## src/rtl/game_timer_counter.sv

```systemverilog
// game_timer_counter: 0..99 s round countdown with 1 s prescaler and frame-synchronous display.
// Optional low-time warn blink when TIMER_WARN_BLINK_EN is defined; warn is tied low otherwise.
module game_timer_counter #(
  parameter int CLK_HZ        = 25_000_000,
  parameter int START_SECONDS = 99
) (
  input  logic       clk,
  input  logic       rst,
  input  logic       start,
  input  logic       pause,
  input  logic       load,
  input  logic [6:0] load_value,
  input  logic       frame_start,
  output logic [6:0] game_duration,
  output logic       running,
  output logic       time_up,
  output logic       sec_tick,
  output logic       expired,
  output logic       warn
);

  localparam int PW = (CLK_HZ > 1) ? $clog2(CLK_HZ) : 1;
  localparam logic [PW-1:0] PS_LAST = PW'(CLK_HZ - 1);
  localparam logic [6:0] START_CNT = 7'(START_SECONDS);

  typedef enum logic [1:0] {
    IDLE,
    RUNNING,
    PAUSED,
    EXPIRED
  } state_t;

  state_t        state_q, state_d;
  logic [6:0]    count_q, count_d;
  logic [PW-1:0] presc_q, presc_d;
  logic          tick_d, exp_d;
  logic [6:0]    load_clip;

  assign load_clip = (load_value > 7'd99) ? 7'd99 : load_value;

  // Next state, count and prescaler; load > start > pause.
  always_comb begin
    state_d = state_q;
    count_d = count_q;
    presc_d = presc_q;
    tick_d  = 1'b0;
    exp_d   = 1'b0;
    unique case (state_q)
      IDLE: begin
        if (load) begin
          count_d = load_clip;
          presc_d = '0;
        end else if (start) begin
          presc_d = '0;
          state_d = (count_q != 7'd0) ? RUNNING : EXPIRED;
        end
      end
      RUNNING: begin
        if (pause) begin
          state_d = PAUSED;
        end else if (presc_q == PS_LAST) begin
          presc_d = '0;
          if (count_q != 7'd0) begin
            tick_d  = 1'b1;
            count_d = count_q - 7'd1;
            if (count_q == 7'd1) begin
              exp_d   = 1'b1;
              state_d = EXPIRED;
            end
          end
        end else begin
          presc_d = presc_q + PW'(1);
        end
      end
      PAUSED: begin
        if (load) begin
          count_d = load_clip;
          presc_d = '0;
          state_d = IDLE;
        end else if (start) begin
          state_d = RUNNING;
        end
      end
      EXPIRED: begin
        if (load) begin
          count_d = load_clip;
          presc_d = '0;
          state_d = IDLE;
        end
      end
      default: state_d = IDLE;
    endcase
  end

  // State, count, prescaler and registered status outputs.
  always_ff @(posedge clk or posedge rst) begin
    if (rst) begin
      state_q  <= IDLE;
      count_q  <= START_CNT;
      presc_q  <= '0;
      running  <= 1'b0;
      time_up  <= 1'b0;
      sec_tick <= 1'b0;
      expired  <= 1'b0;
    end else begin
      state_q  <= state_d;
      count_q  <= count_d;
      presc_q  <= presc_d;
      running  <= (state_d == RUNNING);
      time_up  <= (state_d == EXPIRED);
      sec_tick <= tick_d;
      expired  <= exp_d;
    end
  end

  // Publish the count only at frame start so the renderer never sees a torn value.
  always_ff @(posedge clk or posedge rst) begin
    if (rst) begin
      game_duration <= START_CNT;
    end else if (frame_start) begin
      game_duration <= count_q;
    end
  end

`ifdef TIMER_WARN_BLINK_EN
  localparam logic [PW-1:0] PS_HALF = PW'(CLK_HZ / 2 - 1);

  logic warn_d;
  logic low_time;

  assign low_time = (count_q != 7'd0) && (count_q <= 7'd10);

  // Blink at each half second while low on time; freeze while paused.
  always_comb begin
    warn_d = 1'b0;
    unique case (state_q)
      RUNNING: begin
        if (low_time) begin
          if (!pause && (presc_q == PS_HALF || presc_q == PS_LAST))
            warn_d = ~warn;
          else
            warn_d = warn;
        end
      end
      PAUSED: begin
        if (low_time) warn_d = warn;
      end
      default: warn_d = 1'b0;
    endcase
  end

  // Warn register.
  always_ff @(posedge clk or posedge rst) begin
    if (rst) warn <= 1'b0;
    else     warn <= warn_d;
  end
`else
  assign warn = 1'b0;
`endif

endmodule

```

## config.mk

```make
export PLATFORM = asap7
export DESIGN_NAME = game_timer_counter
export DESIGN_NICKNAME = d
export VERILOG_FILES = /design/src/rtl/game_timer_counter.sv
export SDC_FILE = /design/constraint.sdc
export NUM_CORES = 1
export LEC_CHECK = 0
export ABC_AREA = 1
export BUFFER_PORTS_ARGS = -buffer_cell BUFx4_ASAP7_75t_R
export CAP_MARGIN = 10
export CORE_ASPECT_RATIO = 1.4
export CORE_MARGIN = 1.5
export CORE_UTILIZATION = 50
export CORNER = TC
export CTS_BUF_LIST = BUFx4_ASAP7_75t_R BUFx8_ASAP7_75t_R
export DETAILED_ROUTE_END_ITERATION = 16
export HOLD_SLACK_MARGIN = 15.0
export PLACE_DENSITY = 0.67
export SLEW_MARGIN = 5
export SYNTH_ARGS = -nofsm -noshare
export SYNTH_HDL_FRONTEND = slang
export SYNTH_SLANG_ARGS = --single-unit
```

## constraint.sdc

```tcl
# times in ps, capacitances in fF
create_clock -name clk -period 340 [get_ports clk]
set_clock_uncertainty 5 [all_clocks]
set_input_delay 0 -clock clk [delete_from_list [all_inputs] [get_ports clk]]
set_output_delay 0 -clock clk [all_outputs]
set_load 10 [all_outputs]
```

==> flow_metrics.py, run 1 <==
metrics = {
    "detailed_routing": {
        "via_count": 3387,
        "route.final.wire_length_um": 943,
        "detailroute.wirelength.m4_um": 43,
        "wl_m2_um": 326,
        "first_iter_violations": 83,
        "m3_length_um": 550,
        "post_detailed_route_via_to_cell_ratio": 5.901,
        "antenna_violating_nets_post_route": 0,
        "avgRoutedWirePerCell_um": 1.643,
        "highest_layer_used_for_signal_routing": "M5",
        "detail_route.drc_violations": 0,
        "detail_route.first_pass.iterations": 2,
    },
    "critical_path": {
        "worst-r2r-cell-count": 8,
        "reg2reg_to": "presc_q[9]$_DFFE_PP0P_",
        "crit_path_start_kind": "flip-flop",
        "reg2reg_setup_slack_ps": 38,
        "crit_type": "flip-flop to flip-flop",
        "cp.arrival_ps": 339,
        "worstReg2RegStart": "state_q[0]$_DFF_PP0_",
        "critPathCaptureType": "flip-flop",
        "worstPathMaxFanout": 16,
        "worst_path_required_time_ps": 377,
    },
    "placement": {
        "post-place-ws_ps": 41.24,
        "detailedPlacementHpwl_um": 737.1,
        "placedCellCount": 534,
        "port-buffer-count": 23,
        "gp_routability_congestion": 0.5709,
        "detailed_place.area_um2": 55.16,
    },
    "layout": {
        "area_growth_syn_to_layout_pct": 18.78,
        "area.sequential_um2": 17.06,
        "design_area_um2": 58.20,
        "antenna_cells_inserted": 0,
        "final_core_utilization_pct": 61.72,
        "fin_cells": 574,
        "share_of_layout_cells_above_drive_strength_1_pct": 26.73,
        "num-fill-cells": 554,
        "multi_input_logic_area_um2": 27.54,
        "nNetsFinal": 503,
    },
    "synthesis": {
        "seq_area_frac_synth_pct": 34.81,
        "synthArstFlopShare_pct": 100.0,
        "synth_area_leaders": "DFFASRHQNx1 (35%), NOR2x1 (10%), NAND2x1 (9.6%)",
        "netlist-cell-type-count": 33,
        "synth_compound_area_share_pct": 14.67,
        "netlist_top_cells_count": "INVx1 (59), NOR2x1 (58), NAND2x1 (54)",
        "synth_adder_area_share_pct": 0,
        "synthesis.instances": 388,
        "dominant_combinational_cell_family_by_area_after_synthesis": "simple AND/OR/NAND/NOR gates",
        "synth-simple-area-share_pct": 37.94,
        "synthMostInstantiatedCell": "INVx1",
        "mappedNetlistArea_um2": 49.00,
        "yosys_warnings": 1,
        "yosys.area.top_type_share_pct": 34.81,
        "postSynth.topFlopCell": "DFFASRHQNx1",
        "yosys_register_bits": 45,
        "synthXorXnorAreaFrac_pct": 3.600,
        "mean_post_synth_cell_area_um2": 0.1263,
        "synth_area_leader_cell": "DFFASRHQNx1",
    },
    "worst_hold_path": {
        "min_path_type": "input pin to flip-flop",
        "hold_path_end": "count_q[0]$_DFFE_PP1P_",
        "whs_path_depth": 7,
        "hp-start": "load_value[0]",
    },
    "sta": {
        "drv_slew": 0,
        "worstMarginPinSlew_ps": 84.51,
        "final_worst_path_period_share_pct": 88.85,
        "fin_worst_hold_slack_ps": 15.86,
        "hold_violations": 0,
        "grt_setup_unrepaired": "no",
        "tns_ps": 0,
        "timing.slew.headroom_pct": 73.59,
        "number_of_failing_setup_endpoints_in_the_final_timing_report": 0,
        "final.setup.worst_slack_ps": 37.92,
        "finalWorstPathRequiredPeriod_ps": 302.1,
        "max_clock_freq_mhz": 3310,
    },
    "pwr": {
        "report.power.total_mw": 0.6054,
        "powerDensity_nw_per_um2": 10400,
        "max-vdd-ir-drop_uv": 4355,
        "power_leakage_nw": 39.28,
    },
    "global_route": {
        "all_layer_global_routing_usage_pct": 7.263,
        "wire_length_of_the_first_global_routing_pass_mm": 1.551,
        "grt_start_max_net_pins": 23,
        "grt_pass1_vias": 3290,
        "global_route.overflow_total": 0,
    },
    "cts": {
        "cts_post_setup_buffers_inserted": 0,
        "num_cts_buffers": 5,
        "number_of_resized_instances_in_the_post_cts_repair_step": 0,
        "clkSinkCount": 45,
        "htreeDepth": 2,
        "cts_tree": "built",
        "worst_setup_hold_path_clk_slew_ps": 26,
        "insertion_delay_ps": 58,
        "clk_path_buf_depth": 2,
        "clock-root-buffer": "BUFx4",
    },
    "die": {
        "fp.coreArea_um2": 94.30,
        "num_rows": 42,
        "starting_density_of_the_core_pct": 51.96,
        "fp.dieArea_um2": 167.2,
        "fp.dieW_um": 11.37,
        "boundaryPins": 25,
        "fp.dieH_um": 14.71,
    },
    "job": {
        "timing.max_cap.violations": 0,
    },
    "outcome": {
        "run_status": "finished, final reports clean",
    },
}
## per-layer routing
metal | GRT usage [%] | vias to the layer above
M3 | 17.51 | 141
M2 | 14.14 | 1862
M7 | 0 | -
M1 | - | 1360
M4 | 1.154 | 24
M6 | 0 | 0
M5 | 1.797 | 0
## critical path: stages (launching register included)
cell and delay (ps):
DFFASRHQNx1 75, INVx1 16, NOR2x1 16, OAI21x1 21, NAND2x2 48, NOR2x2 34, NAND2x1 21, AND2x2 23
OA21x2 21
## placed cells by master, fill, tap and decap left out, types with 3 or more instances in the layout
cell	instances
INVx1	58
NOR2x1	58
NAND2x1	54
DFFASRHQNx1	45
TIEHIx1	45
BUFx2	33
BUFx4	28
OAI21x1	22
AND3x1	17
AO21x1	14
AND2x2	11
XOR2x2	11
AOI21x1	11
INVx2	10
OR3x1	10
OA21x2	8
NAND3x1	8
NOR2x2	7
NAND2x2	7
BUFx3	7
NOR3x1	6
AOI211x1	3
AND4x1	3
## sequential cells by signal (all words and copies together) (netlist names)
| register | count |
|---|---|
| count_q | 7 |
| sec_tick | 1 |
| running | 1 |
| time_up | 1 |
| expired | 1 |
| game_duration | 7 |
| presc_q | 25 |
| state_q | 2 |
## what timing repair did
item / CTS / global route
endpoints found under the hold margin: 44 / 0
endpoints found under the setup margin: 0 / 0
hold buffers: 33 / 0
## kinds of logic (layout without fill, tap and decap cells)
group | count (synthesis) | in the layout
other cells | 2 | 46
simple gates | 186 | 186
compound gates | 64 | 64
buf+inv | 80 | 138
xor+xnor | 11 | 11
flops | 45 | 45
## worst max path at each step
stage | start | end | slack (ps)
global placement | state_q[0]$_DFF_PP0_ | presc_q[17]$_DFFE_PP0P_ | 44
CTS | state_q[0]$_DFF_PP0_ | presc_q[9]$_DFFE_PP0P_ | 39
global route | state_q[0]$_DFF_PP0_ | presc_q[9]$_DFFE_PP0P_ | 29
detailed placement | state_q[0]$_DFF_PP0_ | presc_q[17]$_DFFE_PP0P_ | 41
finish | state_q[0]$_DFF_PP0_ | presc_q[9]$_DFFE_PP0P_ | 38
floorplan | presc_q[0]$_DFFE_PP0P_ | presc_q[9]$_DFFE_PP0P_ | 70
## layout make-up
| type | instances | share of cell area [%] |
|---|---|---|
| tie | 46 | 3.457 |
| sequential | 45 | 29.31 |
| tap | 84 | 4.208 |
| clock buffer | 5 | 0.8768 |
| inverter | 68 | 5.386 |
| timing repair buffer | 63 | 9.218 |
| clock inverter | 2 | 0.2255 |
| multi-input combinational | 261 | 47.32 |
## where the power goes
part,total [mW],internal [mW],switching [mW]
logic,0.337,0.122,0.215
registers,0.188,0.155,0.0330
clock network,0.0804,0.0288,0.0515
Power figures use the tool's default switching activity.
==> run 2: changes to the inputs <==
--- a/config.mk
+++ b/config.mk
@@ -10,12 +10,12 @@
 export CAP_MARGIN = 10
 export CORE_ASPECT_RATIO = 1.4
 export CORE_MARGIN = 1.5
-export CORE_UTILIZATION = 50
+export CORE_UTILIZATION = 63
 export CORNER = TC
 export CTS_BUF_LIST = BUFx4_ASAP7_75t_R BUFx8_ASAP7_75t_R
 export DETAILED_ROUTE_END_ITERATION = 16
 export HOLD_SLACK_MARGIN = 15.0
-export PLACE_DENSITY = 0.67
+export PLACE_DENSITY = 0.81
 export SLEW_MARGIN = 5
 export SYNTH_ARGS = -nofsm -noshare
 export SYNTH_HDL_FRONTEND = slang
==> run 2 against run 1 <==
Sequential power barely moved. Setup slack got worse by 5.9 ps. Clock power rose by 15%. Die area fell by 16%. Design area barely moved. Routed wire length fell by 3.8%. Combinational power barely moved. Sequential share of layout area barely moved. Total power rose by 2.6%. Highest routed layer unchanged.
==> flow_metrics.py, run 2 (same netlist as run 1, synthesis figures left out) <==
metrics = {
    "critical_path": {
        "endpoint": "presc_q[12]$_DFFE_PP0P_",
        "critical_path.n_buffers_inverters": 1,
        "crit_type": "flip-flop to flip-flop",
        "worstReg2RegStart": "state_q[0]$_DFF_PP0_",
        "crit_start": "state_q[0]$_DFF_PP0_",
        "crit_path_start_kind": "flip-flop",
        "slowest_stage": "DFFASRHQNx1",
        "worst-r2r-cell-count": 7,
        "critPathCaptureType": "flip-flop",
        "worst_path_required_time_ps": 377,
        "reg2reg_setup_slack_ps": 32,
        "delay_of_the_slowest_cell_on_the_worst_path_ps": 76,
        "cp.arrival_ps": 345,
        "cpMostUsedCell": "NOR2x1",
        "crit_chain": "INVx1 > NOR2x1 > OAI21x1 > NAND2x2 > NOR2x1 > XOR2x2 > AND2x2",
        "cp_num_cells": 7,
        "worst_path_dominant_cell_family": "simple AND/OR/NAND/NOR gates",
        "worstPathMaxFanout": 15,
        "reg2reg_to": "presc_q[12]$_DFFE_PP0P_",
    },
    "placement": {
        "detailed_place.area_um2": 54.84,
        "placedCellCount": 525,
        "detailedPlacementHpwl_um": 700.3,
        "post-place-ws_ps": 39.26,
        "port-buffer-count": 23,
        "gp_routability_congestion": 0.5898,
    },
    "layout": {
        "share_of_layout_cells_above_drive_strength_1_pct": 27.03,
        "fin_cells": 568,
        "area_growth_syn_to_layout_pct": 18.83,
        "design_area_um2": 58.23,
        "antenna_cells_inserted": 0,
        "final_cell_mix": "INVx1 (58), NOR2x1 (58), NAND2x1 (54)",
        "registers.top_by_ff_count": "presc_q",
        "layout_top_registers": "presc_q x25, count_q x7, game_duration x7",
        "area.sequential_um2": 17.06,
        "nNetsFinal": 504,
        "multi_input_logic_area_um2": 27.54,
        "largest_register_ff_count": 25,
        "final_core_utilization_pct": 76.72,
        "num-fill-cells": 397,
    },
    "detailed_routing": {
        "first_iter_violations": 41,
        "antenna_violating_nets_post_route": 0,
        "avgRoutedWirePerCell_um": 1.597,
        "post_detailed_route_via_to_cell_ratio": 5.995,
        "detail_route.drc_violations": 0,
        "via_count": 3405,
        "detail_route.first_pass.iterations": 2,
        "route.final.wire_length_um": 907,
    },
    "global_route": {
        "grt_pass1_vias": 3272,
        "all_layer_global_routing_usage_pct": 8.258,
        "wire_length_of_the_first_global_routing_pass_mm": 1.504,
        "grt_start_max_net_pins": 22,
        "global_route.overflow_total": 0,
    },
    "sta": {
        "final.setup.worst_slack_ps": 32.03,
        "finalWorstPathRequiredPeriod_ps": 308.0,
        "number_of_failing_setup_endpoints_in_the_final_timing_report": 0,
        "final_worst_path_period_share_pct": 90.58,
        "max_clock_freq_mhz": 3247,
        "grt_setup_unrepaired": "no",
        "worstMarginPinSlew_ps": 91.10,
        "timing.slew.headroom_pct": 71.53,
        "fin_worst_hold_slack_ps": 17.96,
        "hold_violations": 0,
        "tns_ps": 0,
        "drv_slew": 0,
    },
    "die": {
        "fp.dieArea_um2": 140.4,
        "fp.coreArea_um2": 75.90,
        "fp.dieH_um": 13.43,
        "boundaryPins": 25,
        "num_rows": 38,
        "fp.dieW_um": 10.45,
        "starting_density_of_the_core_pct": 64.56,
    },
    "pwr": {
        "power_leakage_nw": 39.50,
        "report.power.total_mw": 0.6210,
        "max-vdd-ir-drop_uv": 3996,
        "powerDensity_nw_per_um2": 10660,
    },
    "cts": {
        "cts_tree": "built",
        "worst_setup_hold_path_clk_slew_ps": 27,
        "clock-root-buffer": "BUFx4",
        "clk_path_buf_depth": 2,
        "clkSinkCount": 45,
        "htreeDepth": 2,
        "insertion_delay_ps": 58,
        "num_cts_buffers": 5,
    },
    "worst_hold_path": {
        "min_path_type": "input pin to flip-flop",
    },
    "outcome": {
        "run_status": "finished, final reports clean",
    },
    "job": {
        "timing.max_cap.violations": 0,
    },
}
run 2: area by class of cell:
type / instances / share of cell area, %
flip-flops and latches: 45 / 29.29
well taps: 76 / 3.806
tie cells: 46 / 3.455
repair buffers: 64 / 9.314
inverters: 68 / 5.383
clock inverters: 2 / 0.2754
multi-input cells: 261 / 47.30
clock buffers: 6 / 1.177
run 2: repair_timing:
| action | in CTS | in global routing |
|---|---|---|
| gates resized for setup | 0 | 0 |
| endpoints found under the setup margin | 0 | 0 |
| setup buffers | 0 | 0 |
| hold endpoints to repair | 46 | 0 |
| hold buffers | 35 | 0 |
run 2: how the worst min path moves through the flow:
stage           from  slack, ps                      end  cells after the start
3_5_place_dp   pause         34        expired$_DFF_PP0_                      3
6_report       start         18  presc_q[15]$_DFFE_PP0P_                      6
5_1_grt        start         17  presc_q[15]$_DFFE_PP0P_                      6
4_1_cts        pause         16        expired$_DFF_PP0_                      6
2_1_floorplan  pause          6        expired$_DFF_PP0_                      2
3_3_place_gp     rst         33  presc_q[15]$_DFFE_PP0P_                      2
run 2: power by group:
part	internal, mW	leakage [nW]	switching (mW)
logic	0.124	31.5	0.215
clock network	0.0392	1.01	0.0536
registers	0.155	6.98	0.0337
total	0.318	39.5	0.303
run 2: metal layers:
layer / vias up / global-route usage, % / part of all wire [%] / wire length, µm
M5: 0 / 2.282 / 2.1 / 19
M7: - / 0 / 0 / 0
M6: 0 / 0 / 0 / 0
M2: 1889 / 15.91 / 34 / 305
M4: 16 / 1.540 / 5.6 / 51
M3: 136 / 19.85 / 58 / 530
M1: 1364 / - / - / -
run 2: worst min-delay path, stage by stage:
cell and delay [ps]:
BUFx2 13, BUFx4 23, NOR2x1 14, OAI21x1 20, AO21x1 21, OAI21x1 8
==> run 3: changes to the inputs <==
--- a/config.mk
+++ b/config.mk
@@ -12,9 +12,10 @@
 export CORE_MARGIN = 1.5
 export CORE_UTILIZATION = 63
 export CORNER = TC
-export CTS_BUF_LIST = BUFx4_ASAP7_75t_R BUFx8_ASAP7_75t_R
+export CTS_BUF_LIST = BUFx2_ASAP7_75t_R
 export DETAILED_ROUTE_END_ITERATION = 16
 export HOLD_SLACK_MARGIN = 15.0
+export MAX_ROUTING_LAYER = M5
 export PLACE_DENSITY = 0.81
 export SLEW_MARGIN = 5
 export SYNTH_ARGS = -nofsm -noshare
==> run 3 against run 2 <==
Utilization increased by 0.38 points. Final cell count increased by 1.2%. First-iteration DRC count unchanged. Critical path type unchanged. Total power decreased by 2.5%. Highest routed layer unchanged. Worst hold slack got worse by 0.056 ps. Setup slack got worse by 1.7 ps. Global-route usage increased by 2.5 points. Design area increased by 0.50%. Maximum frequency decreased by 0.54%. Clock-buffer cell count decreased by 1. Sequential share of layout area decreased by 0.15 points. Largest power group unchanged.
==> flow_metrics.py, run 3 (same netlist as run 1, synthesis figures left out) <==
metrics = {
    "critical_path": {
        "crit_chain": "INVx3 > NOR2x2 > BUFx3 > INVx2 > NAND2x1 > AND2x2 > OA21x2",
        "critical_path.n_buffers_inverters": 3,
        "worst_path_required_time_ps": 378,
        "slowest_stage": "DFFASRHQNx1",
        "crit_type": "flip-flop to flip-flop",
        "delay_of_the_slowest_cell_on_the_worst_path_ps": 71,
        "cp.arrival_ps": 348,
        "critPathCaptureType": "flip-flop",
        "worst_path_dominant_cell_family": "simple AND/OR/NAND/NOR gates",
        "worstPathMaxFanout": 15,
        "crit_path_start_kind": "flip-flop",
    },
    "outcome": {
        "run_status": "finished, final reports clean",
    },
    "cts": {
        "clock-root-buffer": "BUFx2",
        "num_cts_buffers": 5,
        "clk_path_buf_depth": 2,
        "cts_tree": "built",
        "worst_setup_hold_path_clk_slew_ps": 49,
        "htreeDepth": 2,
        "insertion_delay_ps": 59,
        "clkSinkCount": 45,
    },
    "detailed_routing": {
        "via_count": 3447,
        "avgRoutedWirePerCell_um": 1.593,
        "route.final.wire_length_um": 916,
        "antenna_violating_nets_post_route": 0,
        "post_detailed_route_via_to_cell_ratio": 5.995,
        "first_iter_violations": 41,
        "detail_route.first_pass.iterations": 3,
        "detail_route.drc_violations": 0,
    },
    "sta": {
        "timing.slew.headroom_pct": 68.71,
        "finalWorstPathRequiredPeriod_ps": 309.6,
        "max_clock_freq_mhz": 3229,
        "drv_slew": 0,
        "worstMarginPinSlew_ps": 100.1,
        "hold_violations": 0,
        "tns_ps": 0,
        "number_of_failing_setup_endpoints_in_the_final_timing_report": 0,
        "grt_setup_unrepaired": "no",
        "final_worst_path_period_share_pct": 91.07,
        "final.setup.worst_slack_ps": 30.35,
    },
    "die": {
        "fp.coreArea_um2": 75.90,
        "num_rows": 38,
        "boundaryPins": 25,
        "fp.dieW_um": 10.45,
        "fp.dieArea_um2": 140.4,
        "fp.dieH_um": 13.43,
        "starting_density_of_the_core_pct": 64.56,
    },
    "layout": {
        "antenna_cells_inserted": 0,
        "num-fill-cells": 401,
        "final_cell_mix": "INVx1 (58), NOR2x1 (58), NAND2x1 (54)",
        "layout_top_registers": "presc_q x25, count_q x7, game_duration x7",
        "area_growth_syn_to_layout_pct": 19.43,
        "final_core_utilization_pct": 77.10,
        "share_of_layout_cells_above_drive_strength_1_pct": 28.06,
        "largest_register_ff_count": 25,
        "nNetsFinal": 511,
        "registers.top_by_ff_count": "presc_q",
    },
    "pwr": {
        "power_leakage_nw": 39.68,
        "report.power.total_mw": 0.6057,
        "powerDensity_nw_per_um2": 10350,
        "max-vdd-ir-drop_uv": 3272,
    },
    "global_route": {
        "grt_pass1_vias": 3314,
        "all_layer_global_routing_usage_pct": 10.77,
        "global_route.overflow_total": 0,
        "grt_start_max_net_pins": 22,
        "wire_length_of_the_first_global_routing_pass_mm": 1.525,
    },
    "placement": {
        "detailedPlacementHpwl_um": 692.1,
        "port-buffer-count": 23,
        "post-place-ws_ps": 41.61,
        "gp_routability_congestion": 0.6514,
    },
    "job": {
        "timing.max_cap.violations": 0,
    },
    "worst_hold_path": {
        "min_path_type": "input pin to flip-flop",
    },
}
[run 3: cell types whose count changed in the layout (fill, tap and decap cells not counted)]
cell	delta
BUFx2	+12
BUFx4	-5
INVx3	+2
BUFx8	-1
INVx2	-1
INVx5	-1
INVx6	+1
[run 3: worst paths after layout]
check	from	to	slack (ps)	cells after the start
min in group asynchronous	rst	game_duration[0]$_DFFE_PP1P_	30	7
worst max-delay path	state_q[1]$_DFF_PP0_	presc_q[4]$_DFFE_PP0P_	30	7
worst min-delay path	pause	presc_q[15]$_DFFE_PP0P_	18	6
max in group asynchronous	rst	game_duration[5]$_DFFE_PP1P_	195	8
worst max register to register	state_q[1]$_DFF_PP0_	presc_q[4]$_DFFE_PP0P_	30	7
worst min register to register	presc_q[5]$_DFFE_PP0P_	presc_q[5]$_DFFE_PP0P_	63	1
[run 3: tightest hold or removal path: cells and delay by family]
family,cells,cell delay [ps]
buffers and inverters,3,60
AO/OA/AOI/OAI,2,30
AND/OR/NAND/NOR,1,16
[run 3: cell type report]
cell class / instances / area, µm² / area share, %
flip-flops and latches: 45 / 17.06 / 29.15
well taps: 76 / 2.216 / 3.787
clock buffers: 5 / 0.3645 / 0.6228
repair buffers: 71 / 5.934 / 10.14
clock inverters: 3 / 0.2624 / 0.4484
tie cells: 46 / 2.012 / 3.438
multi-input cells: 261 / 27.54 / 47.06
inverters: 68 / 3.135 / 5.356
[run 3: metrics by stage]
stage / instances / hold slack (ps) / cell area (µm²)
3_3_place_gp: 525 / 32.82 / 54.84
5_1_grt: 575 / 16.24 / 58.52
2_1_floorplan: 432 / 6.016 / 50.93
4_1_cts: 575 / 18.56 / 58.52
3_5_place_dp: 525 / 33.38 / 54.84
6_report: 575 / 17.90 / 58.52
[run 3: routing by layer]
metal,track usage [%],vias to the layer above,wire length [µm]
M1,-,1377,-
M7,-,-,0
M4,1.625,16,56
M5,1.668,0,16
M6,-,0,0
M3,20.35,141,526
M2,15.78,1913,316
[run 3: power breakdown]
part	total [mW]	leakage (nW)	switching (mW)	internal [mW]
logic	0.341	32.1	0.216	0.125
clock network	0.0762	0.648	0.0564	0.0198
registers	0.188	6.98	0.0337	0.154
total	0.606	39.7	0.306	0.300
[run 3: timing repair]
action | in CTS | in global routing
setup buffers | 0 | 0
hold endpoints to repair | 53 | 0
endpoints found under the setup margin | 0 | 0
hold buffers | 42 | 0
gates resized for setup | 0 | 0
